## src/rtl/mode_world_clock_table.sv

```systemverilog
// mode_world_clock_table
// World-time display mode with a run-time writable city table.
// Each entry holds a three-letter name and a signed UTC offset in quarter
// hours. While MODE equals MODE_ID the block streams a 34-slot frame onto the
// shared character-LCD bus; otherwise the bus is held idle (RW=1, RS=1, 8'h02).
//
// Ports:
//   CLK, RESET      clock, asynchronous active-low reset
//   NUM_SYNC[3:2]   one-cycle key pulses: [2] next city, [3] previous city
//   MODE            global mode; this block is active when MODE == MODE_ID
//   MERIDIEM/HOUR/MIN/SEC  home time (12 h form)
//   FMT24           1 = 24 h display, 0 = 12 h display
//   CFG_WE/CFG_IDX/CFG_NAME/CFG_OFF  table write port
//   CFG_ERR         one-cycle pulse when a write is rejected
//   CITY_IDX        currently selected entry
//   RW_OUTPUT/RS_OUTPUT/DATA_OUTPUT  LCD bus
module mode_world_clock_table #(
    parameter int          N_CITY        = 12,
    parameter int          IDX_W         = 4,
    parameter int          HOME_OFFSET_Q = 36,
    parameter int          BLINK_HALF    = 500,
    parameter logic [3:0]  MODE_ID       = 4'b0111
) (
    input  logic              CLK,
    input  logic              RESET,
    input  logic [3:2]        NUM_SYNC,
    input  logic [3:0]        MODE,
    input  logic              MERIDIEM,
    input  logic [6:0]        HOUR,
    input  logic [6:0]        MIN,
    input  logic [6:0]        SEC,
    input  logic              FMT24,
    input  logic              CFG_WE,
    input  logic [IDX_W-1:0]  CFG_IDX,
    input  logic [23:0]       CFG_NAME,
    input  logic signed [7:0] CFG_OFF,
    output logic              CFG_ERR,
    output logic [IDX_W-1:0]  CITY_IDX,
    output logic              RW_OUTPUT,
    output logic              RS_OUTPUT,
    output logic [7:0]        DATA_OUTPUT
);
    localparam int BW = $clog2(2 * BLINK_HALF);

    // City table: registers rather than RAM, since every entry must come out
    // of reset as "GMT" with offset 0.
    logic [23:0]       name_mem [N_CITY];
    logic signed [7:0] off_mem  [N_CITY];
    logic [N_CITY-1:0] wr_sel;
    logic              cfg_ok;

    logic [IDX_W-1:0]  city_idx_reg;
    logic              cfg_err_reg;
    logic              in_mode;

    // World-time snapshot, one cycle behind inputs and table.
    logic [4:0]  world_hour_reg, world_hour_next;
    logic [5:0]  world_min_reg,  world_min_next;
    logic [6:0]  world_sec_reg;
    logic [1:0]  day_reg,        day_next;        // 01 = +1, 10 = -1
    logic [23:0] name_reg;
    logic        off_neg_reg,    off_neg_next;
    logic [3:0]  off_hh_reg,     off_hh_next;
    logic [5:0]  off_mm_reg,     off_mm_next;
    logic        fmt24_reg;

    logic [5:0]    slot_reg;
    logic [BW-1:0] blink_cnt_reg;
    logic          rw_reg, rs_reg, rs_next;
    logic [7:0]    data_reg, data_next;

    assign in_mode     = (MODE == MODE_ID);
    assign CFG_ERR     = cfg_err_reg;
    assign CITY_IDX    = city_idx_reg;
    assign RW_OUTPUT   = rw_reg;
    assign RS_OUTPUT   = rs_reg;
    assign DATA_OUTPUT = data_reg;

    assign cfg_ok = ({1'b0, CFG_IDX} < (IDX_W + 1)'(N_CITY)) &&
                    (CFG_OFF >= -8'sd48) && (CFG_OFF <= 8'sd56);

    genvar gi;
    generate
        for (gi = 0; gi < N_CITY; gi++) begin : g_wr_sel
            assign wr_sel[gi] = CFG_WE && cfg_ok && (CFG_IDX == IDX_W'(gi));
        end
    endgenerate

    always_ff @(posedge CLK or negedge RESET) begin
        if (!RESET) begin
            for (int i = 0; i < N_CITY; i++) begin
                name_mem[i] <= 24'h474D54;   // "GMT"
                off_mem[i]  <= '0;
            end
            cfg_err_reg <= 1'b0;
        end else begin
            for (int i = 0; i < N_CITY; i++) begin
                if (wr_sel[i]) begin
                    name_mem[i] <= CFG_NAME;
                    off_mem[i]  <= CFG_OFF;
                end
            end
            cfg_err_reg <= CFG_WE && !cfg_ok;
        end
    end

    // City selection; simultaneous next+previous cancels out.
    always_ff @(posedge CLK or negedge RESET) begin
        if (!RESET) begin
            city_idx_reg <= '0;
        end else if (in_mode) begin
            if (NUM_SYNC == 2'b01)
                city_idx_reg <= (city_idx_reg == IDX_W'(N_CITY - 1)) ? '0 : city_idx_reg + 1'b1;
            else if (NUM_SYNC == 2'b10)
                city_idx_reg <= (city_idx_reg == '0) ? IDX_W'(N_CITY - 1) : city_idx_reg - 1'b1;
        end
    end

    // Time arithmetic in minutes of the day, wrapped into 0..1439.
    always_comb begin
        int t;
        int a;
        logic signed [7:0] sel_off;
        sel_off = off_mem[city_idx_reg];
        t = (int'(HOUR) + (MERIDIEM ? 12 : 0)) * 60 + int'(MIN)
            - HOME_OFFSET_Q * 15 + int'(sel_off) * 15;
        day_next = 2'b00;
        if (t < 0) begin
            t        = t + 1440;
            day_next = 2'b10;
        end else if (t >= 1440) begin
            t        = t - 1440;
            day_next = 2'b01;
        end
        world_hour_next = 5'(t / 60);
        world_min_next  = 6'(t % 60);
        a               = (sel_off < 0) ? -int'(sel_off) : int'(sel_off);
        off_neg_next    = (sel_off < 0);
        off_hh_next     = 4'(a / 4);
        off_mm_next     = 6'((a % 4) * 15);
    end

    always_ff @(posedge CLK or negedge RESET) begin
        if (!RESET) begin
            world_hour_reg <= '0;
            world_min_reg  <= '0;
            world_sec_reg  <= '0;
            day_reg        <= '0;
            name_reg       <= '0;
            off_neg_reg    <= 1'b0;
            off_hh_reg     <= '0;
            off_mm_reg     <= '0;
            fmt24_reg      <= 1'b0;
        end else begin
            world_hour_reg <= world_hour_next;
            world_min_reg  <= world_min_next;
            world_sec_reg  <= SEC;
            day_reg        <= day_next;
            name_reg       <= name_mem[city_idx_reg];
            off_neg_reg    <= off_neg_next;
            off_hh_reg     <= off_hh_next;
            off_mm_reg     <= off_mm_next;
            fmt24_reg      <= FMT24;
        end
    end

    function automatic logic [7:0] asc(input int v);
        return 8'(32'h30 + v);
    endfunction

    // Character generator for the current slot.
    always_comb begin
        int hr;
        logic [7:0] colon;
        rs_next   = 1'b1;
        data_next = 8'h20;
        hr        = fmt24_reg ? int'(world_hour_reg) : int'(world_hour_reg) % 12;
        colon     = (blink_cnt_reg < BW'(BLINK_HALF)) ? 8'h3A : 8'h20;
        case (slot_reg)
            6'd0:  begin rs_next = 1'b0; data_next = 8'h80; end
            6'd1:  data_next = 8'h11;
            6'd3:  data_next = name_reg[23:16];
            6'd4:  data_next = name_reg[15:8];
            6'd5:  data_next = name_reg[7:0];
            6'd7:  data_next = off_neg_reg ? 8'h2D : 8'h2B;
            6'd8:  data_next = asc(int'(off_hh_reg) / 10);
            6'd9:  data_next = asc(int'(off_hh_reg) % 10);
            6'd10: data_next = 8'h3A;                     // static colon
            6'd11: data_next = asc(int'(off_mm_reg) / 10);
            6'd12: data_next = asc(int'(off_mm_reg) % 10);
            6'd16: data_next = 8'h10;
            6'd17: begin rs_next = 1'b0; data_next = 8'hC0; end
            6'd18: data_next = 8'h44;                     // 'D'
            6'd19: data_next = day_reg[0] ? 8'h2B : (day_reg[1] ? 8'h2D : 8'h20);
            6'd20: data_next = (day_reg != 2'b00) ? 8'h31 : 8'h30;
            6'd22: data_next = fmt24_reg ? 8'h20 : ((world_hour_reg < 5'd12) ? 8'h41 : 8'h50);
            6'd23: data_next = fmt24_reg ? 8'h20 : 8'h4D;
            6'd25: data_next = asc(hr / 10);
            6'd26: data_next = asc(hr % 10);
            6'd27: data_next = colon;
            6'd28: data_next = asc(int'(world_min_reg) / 10);
            6'd29: data_next = asc(int'(world_min_reg) % 10);
            6'd30: data_next = colon;
            6'd31: data_next = asc(int'(world_sec_reg) / 10);
            6'd32: data_next = asc(int'(world_sec_reg) % 10);
            default: ;
        endcase
    end

    // Frame sequencer, blink counter and registered LCD bus.
    always_ff @(posedge CLK or negedge RESET) begin
        if (!RESET) begin
            slot_reg      <= '0;
            blink_cnt_reg <= '0;
            rw_reg        <= 1'b1;
            rs_reg        <= 1'b1;
            data_reg      <= 8'h02;
        end else if (in_mode) begin
            slot_reg      <= (slot_reg == 6'd33) ? 6'd0 : slot_reg + 6'd1;
            blink_cnt_reg <= (blink_cnt_reg == BW'(2 * BLINK_HALF - 1)) ? '0 : blink_cnt_reg + 1'b1;
            rw_reg        <= 1'b0;
            rs_reg        <= rs_next;
            data_reg      <= data_next;
        end else begin
            slot_reg      <= '0;
            blink_cnt_reg <= '0;
            rw_reg        <= 1'b1;
            rs_reg        <= 1'b1;
            data_reg      <= 8'h02;
        end
    end
endmodule

```

## config.mk

```make
export PLATFORM = ihp-sg13g2
export DESIGN_NAME = mode_world_clock_table
export DESIGN_NICKNAME = d
export VERILOG_FILES = /design/src/rtl/mode_world_clock_table.sv
export SDC_FILE = /design/constraint.sdc
export NUM_CORES = 1
export LEC_CHECK = 0
export ABC_AREA = 1
export ABC_CLOCK_PERIOD_IN_PS = 17250
export BUFFER_PORTS_ARGS = -buffer_cell sg13g2_buf_2
export CORE_MARGIN = 20
export CORE_UTILIZATION = 40
export CTS_BUF_LIST = sg13g2_buf_4
export CTS_CLUSTER_SIZE = 7
export DETAILED_ROUTE_END_ITERATION = 6
export PLACE_DENSITY = 0.69
export SYNTH_ARGS = -nofsm -noshare
export SYNTH_HDL_FRONTEND = slang
export SYNTH_SLANG_ARGS = --single-unit
```

## constraint.sdc

```tcl
create_clock -name CLK -period 17.25 [get_ports CLK]
set_input_delay 2.5875 -clock CLK [delete_from_list [all_inputs] [get_ports CLK]]
set_output_delay 2.5875 -clock CLK [all_outputs]
set_load 0.01 [all_outputs]
```

==> results of run 1 <==
## Yosys cell counts
master,count,area [sq um]
a21o_1,36,457.2
a21oi_1,410,3720
a21oi_2,3,43.55
a221oi_1,9,130.6
a22oi_1,84,911.3
and2_1,12,108.9
and3_1,2,25.40
and4_1,2,29.03
buf_1,201,1459
buf_2,13,117.9
buf_4,9,130.6
buf_8,4,94.35
dfrbpq_1,470,23020
inv_1,263,1432
inv_2,4,29.03
inv_4,1,10.89
nand2_1,349,2533
nand2_2,40,435.5
nand2b_1,158,1433
nand2b_2,3,43.55
nand3_1,153,1388
nand3b_1,5,63.50
nand4_1,17,185.1
nor2_1,419,3041
nor2_2,6,65.32
nor2b_1,21,190.5
nor3_1,27,244.9
nor3_2,2,32.66
nor4_1,6,65.32
o21ai_1,272,2468
or2_1,5,45.36
or3_1,15,190.5
xnor2_1,83,1205
xor2_1,33,479.0
## worst max-delay path: cells and delay by family
| family | cells | cell delay, ns |
|---|---|---|
| and+or+nand+nor | 43 | 4.21 |
| AOI/OAI and AO/OA | 4 | 0.52 |
| xor gates and xnor gates | 13 | 2.18 |
| buffers and inverters | 4 | 0.23 |
## worst min path at each step
stage                                start                to  slack [ns]
after global routing      blink_cnt_reg[0]  blink_cnt_reg[0]        0.30
after floorplan           blink_cnt_reg[0]  blink_cnt_reg[0]        0.25
final                     blink_cnt_reg[0]  blink_cnt_reg[0]        0.28
after global placement    blink_cnt_reg[0]  blink_cnt_reg[0]        0.26
after detailed placement  blink_cnt_reg[0]  blink_cnt_reg[0]        0.26
after CTS                 blink_cnt_reg[0]  blink_cnt_reg[0]        0.28
## kinds of logic (layout without fill, tap and decap cells)
group	after synthesis	count (layout)	synth area share
DFF	470	470	0.5024
buffers and inverters	495	810	0.07142
and+or+nand+nor	1242	1242	0.2208
xor gates and xnor gates	116	116	0.03674
AOI/OAI and AO/OA	814	814	0.1687
## through the flow
| stage | cell area (sq um) | hold slack, ns | utilization | worst slack (ns) |
|---|---|---|---|---|
| floorplan | 45840 | 0.2456 | - | 8.528 |
| detailed placement | 46960 | 0.2644 | 0.4178 | 7.486 |
| global route | 48890 | 0.2959 | 0.4349 | 7.132 |
| global placement | 46960 | 0.2608 | 0.4178 | 7.730 |
| finish | 48890 | 0.2790 | 0.4349 | 7.885 |
| CTS | 48890 | 0.2784 | 0.4349 | 8.036 |
## layer usage
layer / wire length, um / track usage
Metal5: 22 / 0
Metal4: 2607 / 0.0003528
Metal3: 44170 / 0.1444
Metal2: 44610 / 0.1874
## area by class of cell
class,count,area (sq um),share of cell area
Clock inverter,46,284.9,0.005827
Sequential cell,470,23020,0.4710
Multi-Input combinational cell,2172,19540,0.3996
Clock buffer,113,1640,0.03355
Timing Repair Buffer,383,2928,0.05990
Inverter,268,1471,0.03010
==> results_dict.tcl, run 1 <==
set metrics [dict create \
    initialDrtViolationCount 1071 \
    setup_violations 0 \
    cts_buffers 98 \
    slew_headroom 0.7789 \
    largest_register_ffs 288 \
    drt-pass1-iter-count 5 \
    fillers 6970 \
    vias_per_cell 6.262 \
    synth_cell_type_count 34 \
    cts_hold_buffers 0 \
    tapcell.inserted 0 \
    grt_start_max_net_pins 17 \
    clock_latency_ns 0.51 \
    startpoint "HOUR[2]" \
    vias 21620 \
    cp_slowest_stage_delay_ns 0.28 \
    core.rowCount 88 \
    fmax_ghz 0.1068 \
    grt_overflow 0 \
    diodes 0 \
    syn-num-nets 3205 \
    die_width_um 378.5 \
    h-tree-depth 4 \
    netlist_area_sq_mm 0.04584 \
    rsz0062_at_grt "false" \
    fin_cells 3452 \
    worstHoldPathType "flop to flop" \
    final_cell_mix "dfrbpq_1, nor2_1, a21oi_1" \
    coreArea_sq_mm 0.1124 \
    cpMostUsedCell "nand2_2" \
    r2r_cells 68 \
    endpoint_kind "flop" \
    timing.max_cap.violations 0 \
    gp_congestion 0.4951 \
    slew_violations 0 \
    finalHoldViolCount 0 \
    cts_tree "built" \
    reg2reg_from "CITY_IDX[1]" \
    ctsResizeCount 0 \
    route.detailed.drc 0 \
    crit_fanout 7 \
    fp.dieH_um 378.5 \
    dp_hpwl_mm 70.26 \
    violations "fanout limit" \
    worstSetupStartpointType "primary input" \
    grt_pass1_vias 21630 \
    reg2reg_slack_ns 8.97 \
    nets 3461 \
    initial_core_util 0.4078 \
    area_growth_pct 6.658 \
    cts-root-buf "buf_4" \
    endpoint "world_hour_reg[4]" \
    yosysWarnings 1 \
    ant_nets 0 \
    status "complete, but fails checks" \
    final_common_cell "dfrbpq_1" \
    crit_type "primary input to flop" \
    fin_crit_sh 0.5429 \
    critPathSlowestCell "nand3_1" \
    wl_per_cell_um 26.48 \
    ioPinCount 83 \
    drive_gt1_frac 0.07677 \
    path_clk_slew_ns 0.05 \
    ys_seq_elements 470 \
    holdPathStages 1 \
    grt_use_total 0.08212 \
    finalSetupTns_ns 0 \
    skew_ns 0.02679 \
    routed_wl_mm 91.42 \
    cts_sinks 470 \
    drv_fanout 1 \
    period_needed_ns 9.365 \
    syn_inst 3137 \
    post-cts-setup-buffers 0 \
    syn_avg_cell_area_sq_um 14.61 \
    portBuffers 82 \
    tightest_slew_ns 0.5545 \
    arrival_ns 9.73 \
    rr_endpoint "world_hour_reg[4]" \
    antenna_found_initial 0 \
    placedCellCount 3293 \
    die-area_sq_mm 0.1433 \
    worstPathRequired_ns 17.62 \
    grt_pass1_wl_mm 141.5 \
    clk_path_buf_depth 3 \
    ys_seq_area_frac 0.5024 \
]
Power of run 1 is not shown: default switching activity piles up to over one toggle a cycle in this logic, so the estimate is an artifact.
==> run 2: changes to the inputs <==
--- a/config.mk
+++ b/config.mk
@@ -6,14 +6,14 @@
 export NUM_CORES = 1
 export LEC_CHECK = 0
 export ABC_AREA = 1
-export ABC_CLOCK_PERIOD_IN_PS = 17250
+export ABC_CLOCK_PERIOD_IN_PS = 7750
 export BUFFER_PORTS_ARGS = -buffer_cell sg13g2_buf_2
 export CORE_MARGIN = 20
 export CORE_UTILIZATION = 40
 export CTS_BUF_LIST = sg13g2_buf_4
 export CTS_CLUSTER_SIZE = 7
 export DETAILED_ROUTE_END_ITERATION = 6
-export PLACE_DENSITY = 0.69
+export PLACE_DENSITY = 0.71
 export SYNTH_ARGS = -nofsm -noshare
 export SYNTH_HDL_FRONTEND = slang
 export SYNTH_SLANG_ARGS = --single-unit
==> constraint.sdc (replaced) <==
create_clock -name CLK -period 7.75 [get_ports CLK]
set_input_delay 1.1625 -clock CLK [delete_from_list [all_inputs] [get_ports CLK]]
set_output_delay 1.1625 -clock CLK [all_outputs]
set_load 0.01 [all_outputs]
==> results_dict.tcl, run 2 (synthesized netlist as in run 1, its figures left out) <==
set metrics [dict create \
    clk_path_buf_depth 3 \
    seq_area_sq_mm 0.02302 \
    portBuffers 82 \
    clock_latency_ns 0.48 \
    drv_fanout 1 \
    arrival_ns 7.74 \
    vias_per_cell 6.197 \
    h-tree-depth 4 \
    critical_path_cell_count 74 \
    endpoint "world_min_reg[5]" \
    skew_ns 0.02610 \
    drive_gt1_frac 0.08650 \
    critPathSlowestCell "nand4_1" \
    cts_sinks 470 \
    worstPathRequired_ns 8.12 \
    slew_violations 0 \
    hold_slack_ns 0.2849 \
    final_cell_mix "dfrbpq_1, nor2_1, a21oi_1" \
    cp_slowest_stage_delay_ns 0.21 \
    ioPinCount 83 \
    path_clk_slew_ns 0.05 \
    setup_violations 0 \
    initial_core_util 0.4078 \
    die_width_um 378.5 \
    startpoint "HOUR[2]" \
    nets 3569 \
    ant_nets 0 \
    cts_tree "built" \
    initialDrtViolationCount 976 \
    coreArea_sq_mm 0.1124 \
    antenna_found_initial 0 \
    grt_pass1_vias 21800 \
    crit_fanout 7 \
    grt_use_total 0.08204 \
    area_growth_pct 8.368 \
    fillers 6896 \
    cpMostUsedCell "nand2_2" \
    tapcell.inserted 0 \
    die-area_sq_mm 0.1433 \
    route.detailed.drc 0 \
    rr_endpoint "world_min_reg[5]" \
    core.rowCount 88 \
    gp_congestion 0.4869 \
    cts_buffers 97 \
    worst_slack_ns 0.3790 \
    slew_headroom 0.7750 \
    vias 21990 \
    finalSetupTns_ns 0 \
    fp.dieH_um 378.5 \
    endpoint_kind "flop" \
    drt-pass1-iter-count 5 \
    dpl_worst_slack_ns -0.1967 \
    cp_top_family "simple AND/OR/NAND/NOR gates" \
    period_needed_ns 7.371 \
    crit_type "primary input to flop" \
    worst-path-buf-inv 7 \
    wl_per_cell_um 26.36 \
    reg2reg_from "CITY_IDX[0]" \
    worstSetupStartpointType "primary input" \
    diodes 0 \
    r2r_cells 67 \
    rsz0062_at_grt "true" \
    finalHoldViolCount 0 \
    routed_wl_mm 93.56 \
    grt_overflow 0 \
    fin_area_sq_mm 0.04967 \
    timing.max_cap.violations 0 \
    fmax_ghz 0.1357 \
    violations "fanout limit" \
    grt_start_max_net_pins 17 \
    tightest_slew_ns 0.5642 \
    multi_input_area_sq_mm 0.01966 \
    worstHoldPathType "flop to flop" \
    status "complete, but fails checks" \
    largest_register_ffs 288 \
    final_common_cell "dfrbpq_1" \
    dp_hpwl_mm 71.43 \
    cts-root-buf "buf_4" \
    grt_pass1_wl_mm 142.7 \
    fin_crit_sh 0.9511 \
    post_dp_cell_area_sq_mm 0.04712 \
    reg2reg_slack_ns 0.59 \
]
## run 2: repair_timing
action | 4_1_cts | 5_1_grt
hold endpoints to repair | 0 | 0
endpoints found under the setup margin | 0 | 9
resized for setup | 0 | 41
hold buffers | 0 | 0
setup buffers | 0 | 88
## run 2: how the worst min path moves through the flow
stage	startpoint	to	slack [ns]	depth (start not counted)
after floorplan	blink_cnt_reg[0]	blink_cnt_reg[0]	0.25	1
after global placement	blink_cnt_reg[0]	blink_cnt_reg[0]	0.26	1
after detailed placement	blink_cnt_reg[0]	blink_cnt_reg[0]	0.27	1
after CTS	blink_cnt_reg[0]	blink_cnt_reg[0]	0.28	1
after global routing	blink_cnt_reg[0]	blink_cnt_reg[0]	0.30	1
final	blink_cnt_reg[0]	blink_cnt_reg[0]	0.28	1
## run 2: area by class of cell
class	count	share of cell area
Clock buffer	97	0.02835
Clock inverter	50	0.006319
Inverter	268	0.02966
Multi-Input combinational cell	2172	0.3958
Sequential cell	470	0.4635
Timing Repair Buffer	492	0.07634
## run 2: metrics by stage
| step | instances | utilization |
|---|---|---|
| floorplan | 3137 | - |
| global placement | 3314 | 0.4192 |
| detailed placement | 3314 | 0.4192 |
| CTS | 3461 | 0.4345 |
| global route | 3549 | 0.4419 |
| finish | 3549 | 0.4419 |
## run 2: worst reg2reg max path: cells and delay by family, from the launching register on
kind	cells	stage delay, ns
flops	1	0.29
simple gates	47	4.03
compound gates	4	0.57
xor+xnor	7	1.13
buf+inv	9	1.06
## run 2: per-layer routing
metal / track usage / wire length (um) / vias up
Metal1: - / - / 11440
Metal2: 0.1841 / 46350 / 10210
Metal3: 0.1471 / 45080 / 344
Metal4: 0 / 2131 / 0
Metal5: 0 / 0 / -
Power of run 2 is left out for the same reason.
==> run 3: changes to the inputs <==
--- a/config.mk
+++ b/config.mk
@@ -13,7 +13,8 @@
 export CTS_BUF_LIST = sg13g2_buf_4
 export CTS_CLUSTER_SIZE = 7
 export DETAILED_ROUTE_END_ITERATION = 6
-export PLACE_DENSITY = 0.71
+export GPL_ROUTABILITY_DRIVEN = 0
+export PLACE_DENSITY_LB_ADDON = 0.05
 export SYNTH_ARGS = -nofsm -noshare
 export SYNTH_HDL_FRONTEND = slang
 export SYNTH_SLANG_ARGS = --single-unit
==> results_dict.tcl, run 3 (synthesized netlist as in run 1, its figures left out) <==
set metrics [dict create \
    cpMostUsedCell "nand2_2" \
    grt_use_total 0.09170 \
    core.rowCount 88 \
    seq_area_sq_mm 0.02303 \
    post_dp_cell_area_sq_mm 0.04721 \
    tapcell.inserted 0 \
    drv_fanout 1 \
    slew_headroom 0.7789 \
    grt_pass1_vias 22550 \
    h-tree-depth 4 \
    worstPathRequired_ns 8.17 \
    endpoint_kind "flop" \
    crit_type "primary input to flop" \
    nets 3569 \
    critPathSlowestCell "nand4_1" \
    period_needed_ns 7.382 \
    arrival_ns 7.80 \
    clk_path_buf_depth 3 \
    final_common_cell "dfrbpq_1" \
    fmax_ghz 0.1355 \
    area_growth_pct 8.713 \
    cts-root-buf "buf_4" \
    utilization 0.4433 \
    fillers 7074 \
    fin_area_sq_mm 0.04983 \
    status "complete, but fails checks" \
    route.detailed.drc 0 \
    initialDrtViolationCount 880 \
    worstHoldPathType "flop to flop" \
    die-area_sq_mm 0.1433 \
    multi_input_area_sq_mm 0.01963 \
    fp.dieH_um 378.5 \
    finalSetupTns_ns 0 \
    timing.max_cap.violations 0 \
    setup_violations 0 \
    ioPinCount 83 \
    die_width_um 378.5 \
    largest_register_ffs 288 \
    cts_buffers 107 \
    grt_overflow 0 \
    routed_wl_mm 103.2 \
    antenna_found_initial 1 \
    grt_pass1_wl_mm 155.4 \
    skew_ns 0.02809 \
    wl_per_cell_um 29.00 \
    cts_tree "built" \
    final_cell_mix "dfrbpq_1, nor2_1, a21oi_1" \
    portBuffers 82 \
    drive_gt1_frac 0.08848 \
    dp_hpwl_mm 79.00 \
    grt_start_max_net_pins 17 \
    finalHoldViolCount 0 \
    ant_nets 0 \
    worstSetupStartpointType "primary input" \
    cp_slowest_stage_delay_ns 0.19 \
    slew_violations 0 \
    tightest_slew_ns 0.5544 \
    initial_core_util 0.4078 \
    clock_latency_ns 0.53 \
    worst_slack_ns 0.3684 \
    path_clk_slew_ns 0.05 \
    coreArea_sq_mm 0.1124 \
    violations "fanout limit" \
    dpl_worst_slack_ns -0.2405 \
    drt-pass1-iter-count 4 \
    vias 22390 \
    diodes 0 \
    cts_sinks 470 \
    vias_per_cell 6.289 \
    fin_crit_sh 0.9525 \
    crit_fanout 6 \
]
run 3: path summary, 6_finish.rpt:
path	from	depth (start not counted)	end	slack [ns]
min in group asynchronous	RESET	1	name_mem[214]	0.96
worst max-delay path	HOUR[2]	74	world_min_reg[5]	0.37
max in group asynchronous	RESET	7	RW_OUTPUT	5.25
worst min register to register	blink_cnt_reg[0]	1	blink_cnt_reg[0]	0.27
worst min-delay path	blink_cnt_reg[0]	1	blink_cnt_reg[0]	0.27
worst max register to register	CITY_IDX[2]	68	world_min_reg[5]	0.53
run 3: routing by layer:
layer | routed length (um) | vias to the layer above | GRT usage | share of wire
Metal5 | 108 | - | 0 | 0.0010
Metal4 | 2615 | 10 | 0.001117 | 0.025
Metal3 | 45760 | 396 | 0.1492 | 0.44
Metal2 | 54770 | 10540 | 0.2238 | 0.53
Metal1 | - | 11440 | - | -
run 3: repair_timing:
item,CTS,global route
endpoints found under the setup margin,0,9
setup buffers,0,69
hold buffers,0,0
gates resized for setup,0,35
run 3: metrics by stage:
step	std cells	hold slack (ns)
5_1_grt	3560	0.2868
2_1_floorplan	3137	0.2456
3_3_place_gp	3323	0.2600
3_5_place_dp	3323	0.2591
4_1_cts	3491	0.2726
6_report	3560	0.2708
run 3: cell type report:
| class | count | area share |
|---|---|---|
| repair buffers | 482 | 0.07490 |
| clock buffers | 113 | 0.03292 |
| inverters | 268 | 0.02960 |
| clock inverters | 55 | 0.006591 |
| flip-flops and latches | 470 | 0.4621 |
| multi-input cells | 2172 | 0.3939 |
run 3: worst max-delay path, delay by kind of cell:
family	cells	cell delay [ns]
AND/OR/NAND/NOR	57	4.82
buffers and inverters	8	0.61
AO/OA/AOI/OAI	2	0.21
XOR/XNOR	7	1.00
Power of run 3 is left out for the same reason.
